$ cat src/rtl/intr_controller.sv
// intr_controller: N-line vectored interrupt controller with per-line enable,
// edge/level mode, fixed priority (index 0 highest) and nesting through an
// in-service register. One vector is presented to the CPU over a req/ack
// handshake; handlers are retired lowest-index-first on an EOI strobe.
module intr_controller #(
    parameter int unsigned        N_IRQ     = 8,
    parameter int unsigned        VEC_W     = 3,
    parameter logic [N_IRQ-1:0]   EDGE_MASK = '1
) (
    input  logic              clk,
    input  logic              reset,
    input  logic [N_IRQ-1:0]  irq_in,
    input  logic              en_wr,
    input  logic [N_IRQ-1:0]  en_din,
    input  logic              irq_ack,
    input  logic              eoi,
    output logic              irq_req,
    output logic [VEC_W-1:0]  irq_vec,
    output logic [N_IRQ-1:0]  pending,
    output logic [N_IRQ-1:0]  in_service
);

    typedef enum logic [0:0] {StIdle, StReq} state_e;

    localparam logic [N_IRQ-1:0] One = N_IRQ'(1);

    state_e             state_q, state_d;
    logic [N_IRQ-1:0]   irq_prev_q;
    logic [N_IRQ-1:0]   pending_q, pending_d;
    logic [N_IRQ-1:0]   in_service_q, in_service_d;
    logic [N_IRQ-1:0]   enable_q, enable_d;
    logic [VEC_W-1:0]   vec_q, vec_d;

    logic [N_IRQ-1:0]   set_req;
    logic [N_IRQ-1:0]   candidates;
    logic [N_IRQ-1:0]   isr_lowest;
    logic [N_IRQ-1:0]   preempt_mask;
    logic [N_IRQ-1:0]   eligible;
    logic [N_IRQ-1:0]   ack_onehot;
    logic [N_IRQ-1:0]   eoi_clear;
    logic               ack_fire;

    // Two's-complement trick: x & -x keeps only the lowest set bit.
    function automatic logic [N_IRQ-1:0] lowest_bit(input logic [N_IRQ-1:0] x);
        return x & (~x + One);
    endfunction

    // One-hot to index; OR-reduction keeps this a flat encoder.
    function automatic logic [VEC_W-1:0] encode(input logic [N_IRQ-1:0] onehot);
        logic [VEC_W-1:0] idx;
        idx = '0;
        for (int i = 0; i < int'(N_IRQ); i++) begin
            if (onehot[i]) begin
                idx = idx | VEC_W'(i);
            end
        end
        return idx;
    endfunction

    // Source detection: rising edge for edge lines, every high cycle for level lines.
    always_comb begin
        set_req = (irq_in & ~irq_prev_q & EDGE_MASK) | (irq_in & ~EDGE_MASK);
    end

    // Priority/preemption: only lines strictly above the active handler may request.
    always_comb begin
        candidates   = pending_q & enable_q;
        isr_lowest   = lowest_bit(in_service_q);
        preempt_mask = (in_service_q == '0) ? '1 : (isr_lowest - One);
        eligible     = candidates & preempt_mask;
    end

    // Handshake side effects on pending/in-service; EOI acts before the ack set.
    always_comb begin
        ack_fire     = (state_q == StReq) && irq_ack;
        ack_onehot   = ack_fire ? (One << vec_q) : '0;
        eoi_clear    = eoi ? isr_lowest : '0;
        pending_d    = (pending_q & ~ack_onehot) | set_req;
        in_service_d = (in_service_q & ~eoi_clear) | ack_onehot;
        enable_d     = en_wr ? en_din : enable_q;
    end

    // FSM next state: latch the winning vector in idle, hold it until acked.
    always_comb begin
        state_d = state_q;
        vec_d   = vec_q;
        unique case (state_q)
            StIdle: begin
                if (eligible != '0) begin
                    state_d = StReq;
                    vec_d   = encode(lowest_bit(eligible));
                end
            end
            StReq: begin
                if (irq_ack) begin
                    state_d = StIdle;
                end
            end
            default: begin
                state_d = StIdle;
            end
        endcase
    end

    // State registers with synchronous reset.
    always_ff @(posedge clk) begin
        if (reset) begin
            state_q      <= StIdle;
            irq_prev_q   <= '0;
            pending_q    <= '0;
            in_service_q <= '0;
            enable_q     <= '0;
            vec_q        <= '0;
        end else begin
            state_q      <= state_d;
            irq_prev_q   <= irq_in;
            pending_q    <= pending_d;
            in_service_q <= in_service_d;
            enable_q     <= enable_d;
            vec_q        <= vec_d;
        end
    end

    // Outputs come straight from registers.
    always_comb begin
        irq_req    = (state_q == StReq);
        irq_vec    = vec_q;
        pending    = pending_q;
        in_service = in_service_q;
    end

endmodule

$ cat config.mk
export PLATFORM = ihp-sg13g2
export DESIGN_NAME = intr_controller
export DESIGN_NICKNAME = d
export VERILOG_FILES = /design/src/rtl/intr_controller.sv
export SDC_FILE = /design/constraint.sdc
export NUM_CORES = 1
export LEC_CHECK = 0
export ABC_AREA = 1
export BUFFER_PORTS_ARGS = -buffer_cell sg13g2_buf_1
export CAP_MARGIN = 0
export CORE_MARGIN = 20
export CORE_UTILIZATION = 46
export CTS_CLUSTER_DIAMETER = 50
export DETAILED_ROUTE_END_ITERATION = 8
export HOLD_SLACK_MARGIN = 0.03
export PLACE_DENSITY = 0.7
export SLEW_MARGIN = 5
export SYNTH_ARGS = -nofsm -noshare
export SYNTH_HDL_FRONTEND = slang
export SYNTH_SLANG_ARGS = --single-unit
$ cat constraint.sdc
create_clock -name clk -period 2.7 [get_ports clk]
set_clock_uncertainty 0.1 [all_clocks]
set_input_delay 0.135 -clock clk [delete_from_list [all_inputs] [get_ports clk]]
set_output_delay 0.135 -clock clk [all_outputs]
set_load 0.02 [all_outputs]
After elaboration in Yosys (flattened, before gate mapping)
Cells that the tools add are included.
{"block": "word_totals", "latch_bits": 0, "ram_bits": 0, "mem_bits_ro": 0, "elab_cells": 44, "register_bits": 36, "mem_count": 0}
{"block": "classes", "add_sub_neg": 3, "shift": 1, "mux": 15, "n_reduce_logical": 4, "n_bitwise": 15, "mul": 0, "n_eq_ne": 0, "magnitude_cmp": 0, "n_div": 0}
{"operator": "8-bit bitwise AND", "count": 7}
{"operator": "8-bit NOT", "count": 5}
{"operator": "8-bit two-way mux", "count": 3}
{"operator": "3-bit two-way mux", "count": 6}
{"operator": "8-bit by 1-bit adder with 8-bit output, second input constant", "count": 2}
{"operator": "8-bit bitwise OR", "count": 2}
{"operator": "8-bit zero test", "count": 1}
{"operator": "8-bit nonzero test", "count": 1}
{"operator": "1-bit by 3-bit << shifter with 8-bit output, first input constant", "count": 1}
{"operator": "8-bit by 1-bit subtractor with 8-bit output, second input constant", "count": 1}
{"operator": "2-bit two-way mux", "count": 2}
{"operator": "1-bit two-way mux", "count": 3}
{"operator": "1-bit one-hot mux with 2 select lines", "count": 1}
{"operator": "2-bit AND reduction", "count": 1}
{"operator": "1-bit logical AND", "count": 1}
{"operator": "1-bit NOT", "count": 1}

Logic depth before layout (Yosys ltp)
Gate-level depths: netlist (run 1).
{"block": "depth", "depth_word": 18, "ltp_mapped": 11, "depth_no_buf": 11}

Least setup slack after synthesis (run 1)
OpenSTA, ideal clock, no wires.
{"block": "synth_timing", "path_type": "reg-to-reg", "from": "register in_service_q[0] (netlist: in_service[0])", "to": "register vec_q[0] (netlist: irq_vec[0])", "stages_incl_launch_ff": 12, "t_arrival_ps": 1010, "setup_slack_ps": 1470, "setup_ps": 120, "cell_sequence": "dfrbpq_1 -> nor2_2 -> nand3_1 -> nor2b_2 -> nand3_1 -> nand2_2 -> nor2b_2 -> nand2_2 -> nand2_2 -> nand2_1 -> nand2_1 -> nor2b_1"}
{"block": "synth_between", "elab_chain_cells": 18}
{"item": "start: declaration", "line": "30", "text": "logic [N_IRQ-1:0] in_service_q, in_service_d;"}
{"item": "start signal: assignment", "line": "118", "text": "in_service_q <= in_service_d;"}
{"item": "8-bit NOT", "line": "45", "text": "return x & (~x + One);"}
{"item": "8-bit by 1-bit adder with 8-bit output", "line": "45"}
{"item": "8-bit bitwise AND", "line": "45"}
{"item": "8-bit by 1-bit subtractor with 8-bit output", "line": "69", "text": "preempt_mask = (in_service_q == '0) ? '1 : (isr_lowest - One);"}
{"item": "8-bit two-way mux *", "line": "69"}
{"item": "8-bit bitwise AND *", "line": "70", "text": "eligible = candidates & preempt_mask;"}
{"item": "8-bit NOT", "line": "45"}
{"item": "8-bit by 1-bit adder with 8-bit output", "line": "45"}
{"item": "8-bit bitwise AND", "line": "45"}
{"item": "1-bit two-way mux", "line": "53", "text": "if (onehot[i]) begin"}
{"item": "2-bit two-way mux", "line": "53"}
{"item": "3-bit two-way mux", "line": "89", "text": "if (eligible != '0) begin"}
{"item": "3-bit two-way mux", "line": "87", "text": "unique case (state_q)"}
{"item": "2-bit two-way mux", "line": "53"}
{"item": "3-bit two-way mux (4 in series)", "line": "53"}
{"item": "end signal: assignment", "line": "120", "text": "vec_q <= vec_d;"}
{"item": "end: declaration", "line": "32", "text": "logic [VEC_W-1:0] vec_q, vec_d;"}
Every way passes the cells marked *; elsewhere a longest branch is shown, timed or not. The select of a mux whose other input is x is not followed.
A chain may end at the register's enable or synchronous reset.

Final worst setup path (run 1)
Same ends and word-level chain as after synthesis.

==> results of run 1 <==
-- state kept, by name, summed over array words and instances (netlist names) --
signal      count
enable_q        8
in_service      8
irq_prev_q      8
irq_req         1
irq_vec         3
pending         8
-- layout make-up --
class / count / area [µm²] / area share
clock buffers: 9 / 131 / 0.0320
repair buffers: 63 / 611 / 0.150
clock inverters: 4 / 21.8 / 0.00533
multi-input cells: 125 / 1110 / 0.271
tie cells: 36 / 261 / 0.0639
flip-flops and latches: 36 / 1760 / 0.431
inverters: 35 / 191 / 0.0466
-- critical path, cell delays in order (launching register included) --
cell and delay, ps:
dfrbpq_1 220, nor2_2 110, nand4_1 180, nor3_1 170
o21ai_1 150, nand2_2 70, nand2_2 60, nand2_1 40
nand2_1 50, nor2b_1 60
-- what timing repair did --
action	in CTS	in global routing
hold endpoints to repair	23	0
hold buffers	17	0
gates resized for setup	0	0
-- placed cells by master (no fill, tap or decap) --
master / instances
a21o_1: 1
a21oi_1: 17
a21oi_2: 1
a22oi_1: 8
buf_1: 46
buf_4: 9
dfrbpq_1: 36
dlygate4sd3_1: 17
inv_1: 39
nand2_1: 24
nand2_2: 3
nand2b_1: 2
nand3_1: 13
nand3b_1: 1
nand4_1: 1
nor2_1: 18
nor2_2: 1
nor2b_1: 11
nor2b_2: 2
nor3_1: 5
nor3_2: 1
o21ai_1: 16
tiehi: 36
-- worst paths after layout --
check        slack (ps)  cells after the start                      from                  endpoint
max reg2reg        1370                      9  in_service[0]$_SDFF_PP0_   irq_vec[0]$_SDFFE_PP0P_
min                  60                      3                     en_wr  enable_q[5]$_SDFFE_PP0P_
min reg2reg         230                      2     pending[1]$_SDFF_PP0_     pending[1]$_SDFF_PP0_
max                1370                      9  in_service[0]$_SDFF_PP0_   irq_vec[0]$_SDFFE_PP0P_
-- synth_stat cells, drive strengths merged --
master   n  area [µm²]
nand4    1        10.9
nand3b   1        12.7
nor3     6        61.7
nand3   13         118
inv     35         191
a21o     1        12.7
dfrbpq  36        1760
tiehi    1        7.26
nor2    19         142
o21ai   16         145
a22oi    8        86.8
a21oi   18         169
nor2b   13         125
nand2   27         207
nand2b   2        18.1
buf      6        59.9
-- through the flow --
| stage | setup slack, ps | total power [µW] | cells |
|---|---|---|---|
| after global routing | 1210 | 1210 | 308 |
| after CTS | 1380 | 1160 | 308 |
| after detailed placement | 1390 | 903 | 278 |
| final | 1370 | 1160 | 308 |
| after global placement | 1440 | 900 | 278 |
| after floorplan | 1470 | 864 | 238 |
-- layer usage --
layer,routed length [µm],global-route usage,vias up
Metal1,-,-,853
Metal4,88,0,0
Metal2,3510,0.171,650
Metal5,0,0,-
Metal3,2590,0.0875,22
-- kinds of logic after synthesis --
kind of cell / synth area share
simple gates: 0.222
compound gates: 0.132
buf+inv: 0.0800
flops: 0.564
other cells: 0.00232
-- where the power goes --
| group | internal, µW | switching, µW |
|---|---|---|
| combinational | 54.8 | 76.4 |
| clock | 126 | 121 |
| sequential | 760 | 18.8 |
==> flow_summary.json, run 1 <==
{
  "outcome": "completed",
  "grt_use_total": 0.0618,
  "ys_ff_latch": 36,
  "period_minus_slack_ps": 1330,
  "dp_hpwl_um": 4840,
  "drv_fanout": 0,
  "drv_slew": 0,
  "drc": 0,
  "synth_cells": 203,
  "initial_core_util": 0.480,
  "dr.first_iter.drc_count": 75,
  "clock.fmax_ghz": 0.750,
  "p_leak_uw": 0.167,
  "numCtsBuffers": 9,
  "cap_violations": 0,
  "tightest_slew_ps": 272,
  "crit_fanout": 5,
  "synth_cell_type_count": 22,
  "layout-drive-gt1-share": 0.0552,
  "vias": 1525,
  "criticalPathCategory": "reg -> reg",
  "grt-ovfl-total": 0,
  "postSynthAreaPerCell_um2": 15.4,
  "place.gp.congestion": 0.513,
  "die_y_um": 122,
  "setup_tns_ps": 0,
  "fin_area_um2": 4090,
  "clockBufferDepth": 2,
  "cts_tree": "built",
  "dr.pass1.iters": 4,
  "fin_util": 0.627,
  "report.final.hold_viol_count": 0,
  "root_buffer": "buf_4",
  "final-setup-viol-count": 0,
  "viasPerCell": 4.95,
  "well_tap_count": 0,
  "grt_pass1_vias": 1616,
  "wl_um": 6190,
  "antenna_left": 0,
  "ir_drop_mv": 2.67,
  "io_pins": 41,
  "cts_sinks": 36,
  "rows": 21,
  "htreeDepth": 3,
  "fillers": 379,
  "fin_nets": 327,
  "grt_max_degree": 9,
  "clock_latency_ps": 230,
  "antenna_found_initial": 0,
  "cp_data_arrival_time_ps": 1340,
  "routedWlPerCell_um": 20.1,
  "hold_ws_ps": 56.8,
  "port_buffers": 40,
  "grt_pass1_wl_um": 10000,
  "core_region_area_um2": 6520,
  "dieArea_um2": 15000,
  "ys_warn_count": 1,
  "die_w_um": 122,
  "holdCritPathClass": "in -> reg",
  "start_kind": "flip-flop",
  "end_kind": "flip-flop",
  "cellPowerDensity_nw_per_um2": 283,
  "rsz0062_at_grt": "no",
  "worstPathRequired_ps": 2700,
  "postCtsSetupBuffers": 0,
  "place_area_um2": 3660,
  "slew-limit-headroom": 0.892,
  "mappedNetlistArea_um2": 3130,
  "antenna_cells": 0,
  "post-route-period-util": 0.494,
  "yosysSeqAreaShare": 0.564,
  "syn_to_final_growth_pct": 30.6,
  "cts.clk_slew.worst_paths_ps": 40
}
Note: power is estimated with default switching activity, not from simulation.
==> run 2, diff against run 1 <==
PLACE_DENSITY = 0.73   (was 0.7)
clock period = 1.19 ns   (was 2.7 ns; I/O delays follow)
==> flow_summary.json, run 2 (same netlist as run 1, synthesis figures left out) <==
{
  "crit_chain": "nor2_2, nand3_1, nor2b_2, nand3_1, nand2_2, nor2b_2, nand2_2, nand2_2, nand2_2, nand2_2, nor2b_1",
  "place.gp.congestion": 0.517,
  "final-setup-viol-count": 4,
  "report.final.hold_viol_count": 0,
  "p_total_uw": 2670,
  "numCtsBuffers": 9,
  "end_kind": "flip-flop",
  "cp_data_arrival_time_ps": 1270,
  "holdCritPathClass": "in -> reg",
  "criticalPathCategory": "reg -> reg",
  "viasPerCell": 4.89,
  "p_switching_uw": 509,
  "grt_pass1_wl_um": 10300,
  "p_leak_uw": 0.158,
  "violations": "negative setup slack",
  "io_pins": 41,
  "post-route-period-util": 1.06,
  "antenna_left": 0,
  "wl_metal4_um": 125,
  "clockPowerShare": 0.212,
  "final_cell_mix": "buf_1 (65), inv_1 (38), tiehi (36), dfrbpq_1 (34)",
  "dr.first_iter.drc_count": 73,
  "rows": 21,
  "cellPowerDensity_nw_per_um2": 622,
  "path_depth": 11,
  "cpPeakStageDelay_ps": 190,
  "cap_violations": 0,
  "grt-ovfl-total": 0,
  "cts_tree": "built",
  "drv_slew": 0,
  "drv_fanout": 0,
  "outcome": "complete, but fails checks",
  "rrSetupSlack_ps": -70,
  "core_region_area_um2": 6520,
  "die_w_um": 122,
  "dieArea_um2": 15000,
  "tightest_slew_ps": 203,
  "period_minus_slack_ps": 1260,
  "crit_slowest_cell": "dfrbpq_2",
  "well_tap_count": 0,
  "grt_max_degree": 9,
  "cpMostUsedCell": "nand2_2",
  "top_layer": "Metal4",
  "crit_fanout": 5,
  "slew-limit-headroom": 0.919,
  "die_y_um": 122,
  "holdPathStages": 3,
  "clock_latency_ps": 230,
  "dr.pass1.iters": 4,
  "grt_use_total": 0.0626,
  "vias": 1610,
  "hold_ws_ps": 44.6,
  "p_int_uw": 2160,
  "initial_core_util": 0.480,
  "routedWlPerCell_um": 19.8,
  "cts_sinks": 36,
  "rsz0062_at_grt": "yes",
  "ir_drop_mv": 6.50,
  "place_inst": 291,
  "htreeDepth": 3,
  "crit_path_end": "irq_vec[0]$_SDFFE_PP0P_",
  "critPathTopFamily": "simple AND/OR/NAND/NOR gates",
  "start_kind": "flip-flop",
  "antenna_cells": 0,
  "layout-drive-gt1-share": 0.0821,
  "fin_nets": 348,
  "dp_hpwl_um": 4900,
  "worstPathRequired_ps": 1200,
  "clockBufferDepth": 2,
  "rr_startpoint": "in_service[1]$_SDFF_PP0_",
  "wl_um": 6500,
  "crit_buf_inv": 0,
  "stdcell_count": 329,
  "sw_frac_of_total": 0.191,
  "root_buffer": "buf_4",
  "startpoint": "in_service[1]$_SDFF_PP0_",
  "p_comb_frac": 0.127,
  "syn_to_final_growth_pct": 37.2,
  "reg2reg_to": "irq_vec[0]$_SDFFE_PP0P_",
  "antenna_found_initial": 0,
  "setup_slack_ps": -72.4,
  "wl_metal3_um": 2630,
  "fin_util": 0.659,
  "preCtsSetupSlack_ps": -78.2,
  "clock.fmax_ghz": 0.792,
  "drc": 0,
  "cts.clk_slew.worst_paths_ps": 40,
  "wl_metal2_um": 3740,
  "reg2reg_depth": 11,
  "final_common_cell": "buf_1",
  "port_buffers": 40,
  "grt_pass1_vias": 1652,
  "p_seq_frac": 0.661
}
run 2: timing repair:
action,in CTS,in global routing
setup buffers,4,2
endpoints found under the setup margin,3,5
endpoints found under the hold margin,26,0
gates cloned,0,0
pin swaps,5,3
gates resized for setup,3,5
hold buffers,19,0
run 2: layout make-up:
cell class	instances	area, µm²
Clock buffer	9	131
Clock inverter	4	21.8
Fill cell	357	2220
Inverter	35	192
Multi-Input combinational cell	125	1140
Sequential cell	36	1770
Tie cell	36	261
Timing Repair Buffer	84	782
run 2: worst min-delay path by stage:
stage	startpoint	to	slack, ps
final	reset	irq_prev_q[5]$_SDFF_PP0_	40
after global placement	irq_in[5]	irq_prev_q[5]$_SDFF_PP0_	120
after CTS	reset	irq_vec[1]$_SDFFE_PP0P_	50
after floorplan	irq_in[0]	irq_prev_q[0]$_SDFF_PP0_	50
after detailed placement	irq_in[5]	irq_prev_q[5]$_SDFF_PP0_	120
after global routing	reset	irq_prev_q[2]$_SDFF_PP0_	50
run 2: per-layer routing:
metal,up-vias,track usage
Metal4,0,0
Metal5,-,0
Metal2,689,0.175
Metal1,897,-
Metal3,24,0.0873
run 2: tightest hold or removal path, cell delays in order:
cell	delay (ps)
buf_1	60
buf_1	160
nor2b_1	60
run 2: per-stage QoR:
stage	TNS [ps]	instance area, µm²
after floorplan	-30.0	3390
after global placement	-3.80	3760
after detailed placement	-132	3760
after CTS	-96.4	4260
after global routing	-662	4290
final	-220	4290
run 2: power by group through the flow:
stage                     clock (µW)  combinational (µW)  sequential, µW
after floorplan                    0                 162            1800
after global placement             0                 273            1780
after detailed placement           0                 278            1780
after CTS                        581                 325            1760
after global routing             635                 378            1770
final                            565                 339            1760
==> run 3, diff against run 2 <==
GPL_TIMING_DRIVEN = 0   (was default)
==> flow_summary.json, run 3 (same netlist as run 1, synthesis figures left out) <==
{
  "crit_path_end": "irq_vec[2]$_SDFFE_PP0P_",
  "criticalPathCategory": "reg -> reg",
  "startpoint": "in_service[1]$_SDFF_PP0_",
  "reg2reg_depth": 12,
  "top_layer": "Metal4",
  "period_minus_slack_ps": 1280,
  "final-setup-viol-count": 4,
  "grt_pass1_wl_um": 10600,
  "fillers": 356,
  "cts_tree": "built",
  "final_common_cell": "buf_1",
  "rows": 21,
  "critPathTopFamily": "simple AND/OR/NAND/NOR gates",
  "vias": 1612,
  "cts.clk_slew.worst_paths_ps": 40,
  "path_depth": 12,
  "fin_util": 0.658,
  "cap_violations": 0,
  "routedWlPerCell_um": 20.5,
  "rsz0062_at_grt": "yes",
  "grt_pass1_vias": 1650,
  "end_kind": "flip-flop",
  "preCtsSetupSlack_ps": -114,
  "post-route-period-util": 1.08,
  "viasPerCell": 4.94,
  "setup_slack_ps": -90.6,
  "die_w_um": 122,
  "p_total_uw": 2700,
  "setup_tns_ps": -275,
  "p_comb_frac": 0.123,
  "cpMostUsedCell": "nand2_2",
  "grt_use_total": 0.0642,
  "crit_buf_inv": 1,
  "wl_metal4_um": 146,
  "clock.fmax_ghz": 0.781,
  "p_int_uw": 2180,
  "cpPeakStageDelay_ps": 200,
  "place.gp.congestion": 0.518,
  "outcome": "complete, but fails checks",
  "clockBufferDepth": 2,
  "htreeDepth": 3,
  "fin_area_um2": 4290,
  "violations": "negative setup slack",
  "dp_hpwl_um": 5010,
  "place_area_um2": 3690,
  "tightest_slew_ps": 296,
  "crit_chain": "nor2_2, nand3_1, buf_4, nor2b_2, nand3_1, nand2_2, nor2b_2, nand2_2, nand2_2, nand2_1, nand2_1, nor2b_1",
  "drv_fanout": 0,
  "port_buffers": 38,
  "antenna_cells": 0,
  "sw_frac_of_total": 0.191,
  "reg2reg_to": "irq_vec[2]$_SDFFE_PP0P_",
  "core_region_area_um2": 6520,
  "dieArea_um2": 15000,
  "report.final.hold_viol_count": 0,
  "final_cell_mix": "buf_1 (58), inv_1 (39), tiehi (36), dfrbpq_1 (34), nand2_1 (22)",
  "rr_startpoint": "in_service[1]$_SDFF_PP0_",
  "cellPowerDensity_nw_per_um2": 629,
  "wl_metal3_um": 2770,
  "clock_latency_ps": 220,
  "syn_to_final_growth_pct": 37.0,
  "root_buffer": "buf_4",
  "antenna_left": 0,
  "slew-limit-headroom": 0.882,
  "dr.first_iter.drc_count": 76,
  "p_leak_uw": 0.158,
  "well_tap_count": 0,
  "cts_sinks": 36,
  "ir_drop_mv": 5.60,
  "drc": 0,
  "dr.pass1.iters": 4,
  "initial_core_util": 0.480,
  "wl_metal2_um": 3780,
  "cp_data_arrival_time_ps": 1280,
  "antenna_found_initial": 0,
  "drv_slew": 0,
  "grt_max_degree": 9,
  "crit_slowest_cell": "dfrbpq_2",
  "layout-drive-gt1-share": 0.0859,
  "rrSetupSlack_ps": -90,
  "die_y_um": 122,
  "p_switching_uw": 514,
  "io_pins": 41,
  "clockPowerShare": 0.223,
  "numCtsBuffers": 9,
  "p_seq_frac": 0.655,
  "fin_nets": 342,
  "crit_fanout": 5,
  "grt-ovfl-total": 0,
  "holdCritPathClass": "in -> reg",
  "worstPathRequired_ps": 1190,
  "start_kind": "flip-flop",
  "wl_um": 6700
}
run 3: final cells by class:
type                            instances  area, µm²  share of cell area
Sequential cell                        36       1770               0.412
Tie cell                               36        261              0.0609
Timing Repair Buffer                   72        706               0.165
Clock inverter                          4       21.8             0.00508
Inverter                               35        191              0.0444
Buffer                                  6       59.9              0.0140
Clock buffer                           12        152              0.0355
Multi-Input combinational cell        125       1130               0.264
run 3: per-stage QoR:
stage / hold WS [ps] / instances
after floorplan: 49.6 / 238
final: 47.1 / 326
after CTS: 37.1 / 323
after detailed placement: 126 / 280
after global placement: 122 / 276
after global routing: 43.8 / 326
run 3: per-layer routing:
metal | GRT usage | vias to the layer above
Metal1 | - | 885
Metal2 | 0.174 | 701
Metal3 | 0.0931 | 26
Metal4 | 0 | 0
Metal5 | 0 | -
run 3: worst min-delay path by stage:
| stage | from | end | slack, ps | depth (start not counted) |
|---|---|---|---|---|
| final | en_wr | enable_q[0]$_SDFFE_PP0P_ | 50 | 3 |
| after floorplan | irq_in[0] | irq_prev_q[0]$_SDFF_PP0_ | 50 | 1 |
| after global placement | en_din[5] | enable_q[5]$_SDFFE_PP0P_ | 120 | 3 |
| after CTS | en_wr | enable_q[0]$_SDFFE_PP0P_ | 40 | 3 |
| after global routing | en_wr | enable_q[3]$_SDFFE_PP0P_ | 40 | 3 |
| after detailed placement | en_din[7] | enable_q[7]$_SDFFE_PP0P_ | 130 | 3 |
run 3: power by group through the flow:
stage	sequential (µW)	clock [µW]	combinational, µW
global route	1770	674	366
CTS	1770	621	317
finish	1770	601	332
global placement	1780	0	260
floorplan	1800	0	162
detailed placement	1780	0	269
run 3: worst min-delay path: cells and delay by family:
kind / cells / cell delay, ps
compound gates: 2 / 150
buf+inv: 1 / 120
run 3: repair_timing:
| item | in CTS | in global routing |
|---|---|---|
| pin swaps | 4 | 2 |
| hold buffers | 19 | 0 |
| endpoints found under the hold margin | 30 | 0 |
| endpoints found under the setup margin | 4 | 18 |
| setup buffers | 8 | 3 |
| gates resized for setup | 0 | 5 |
| cloned | 0 | 0 |
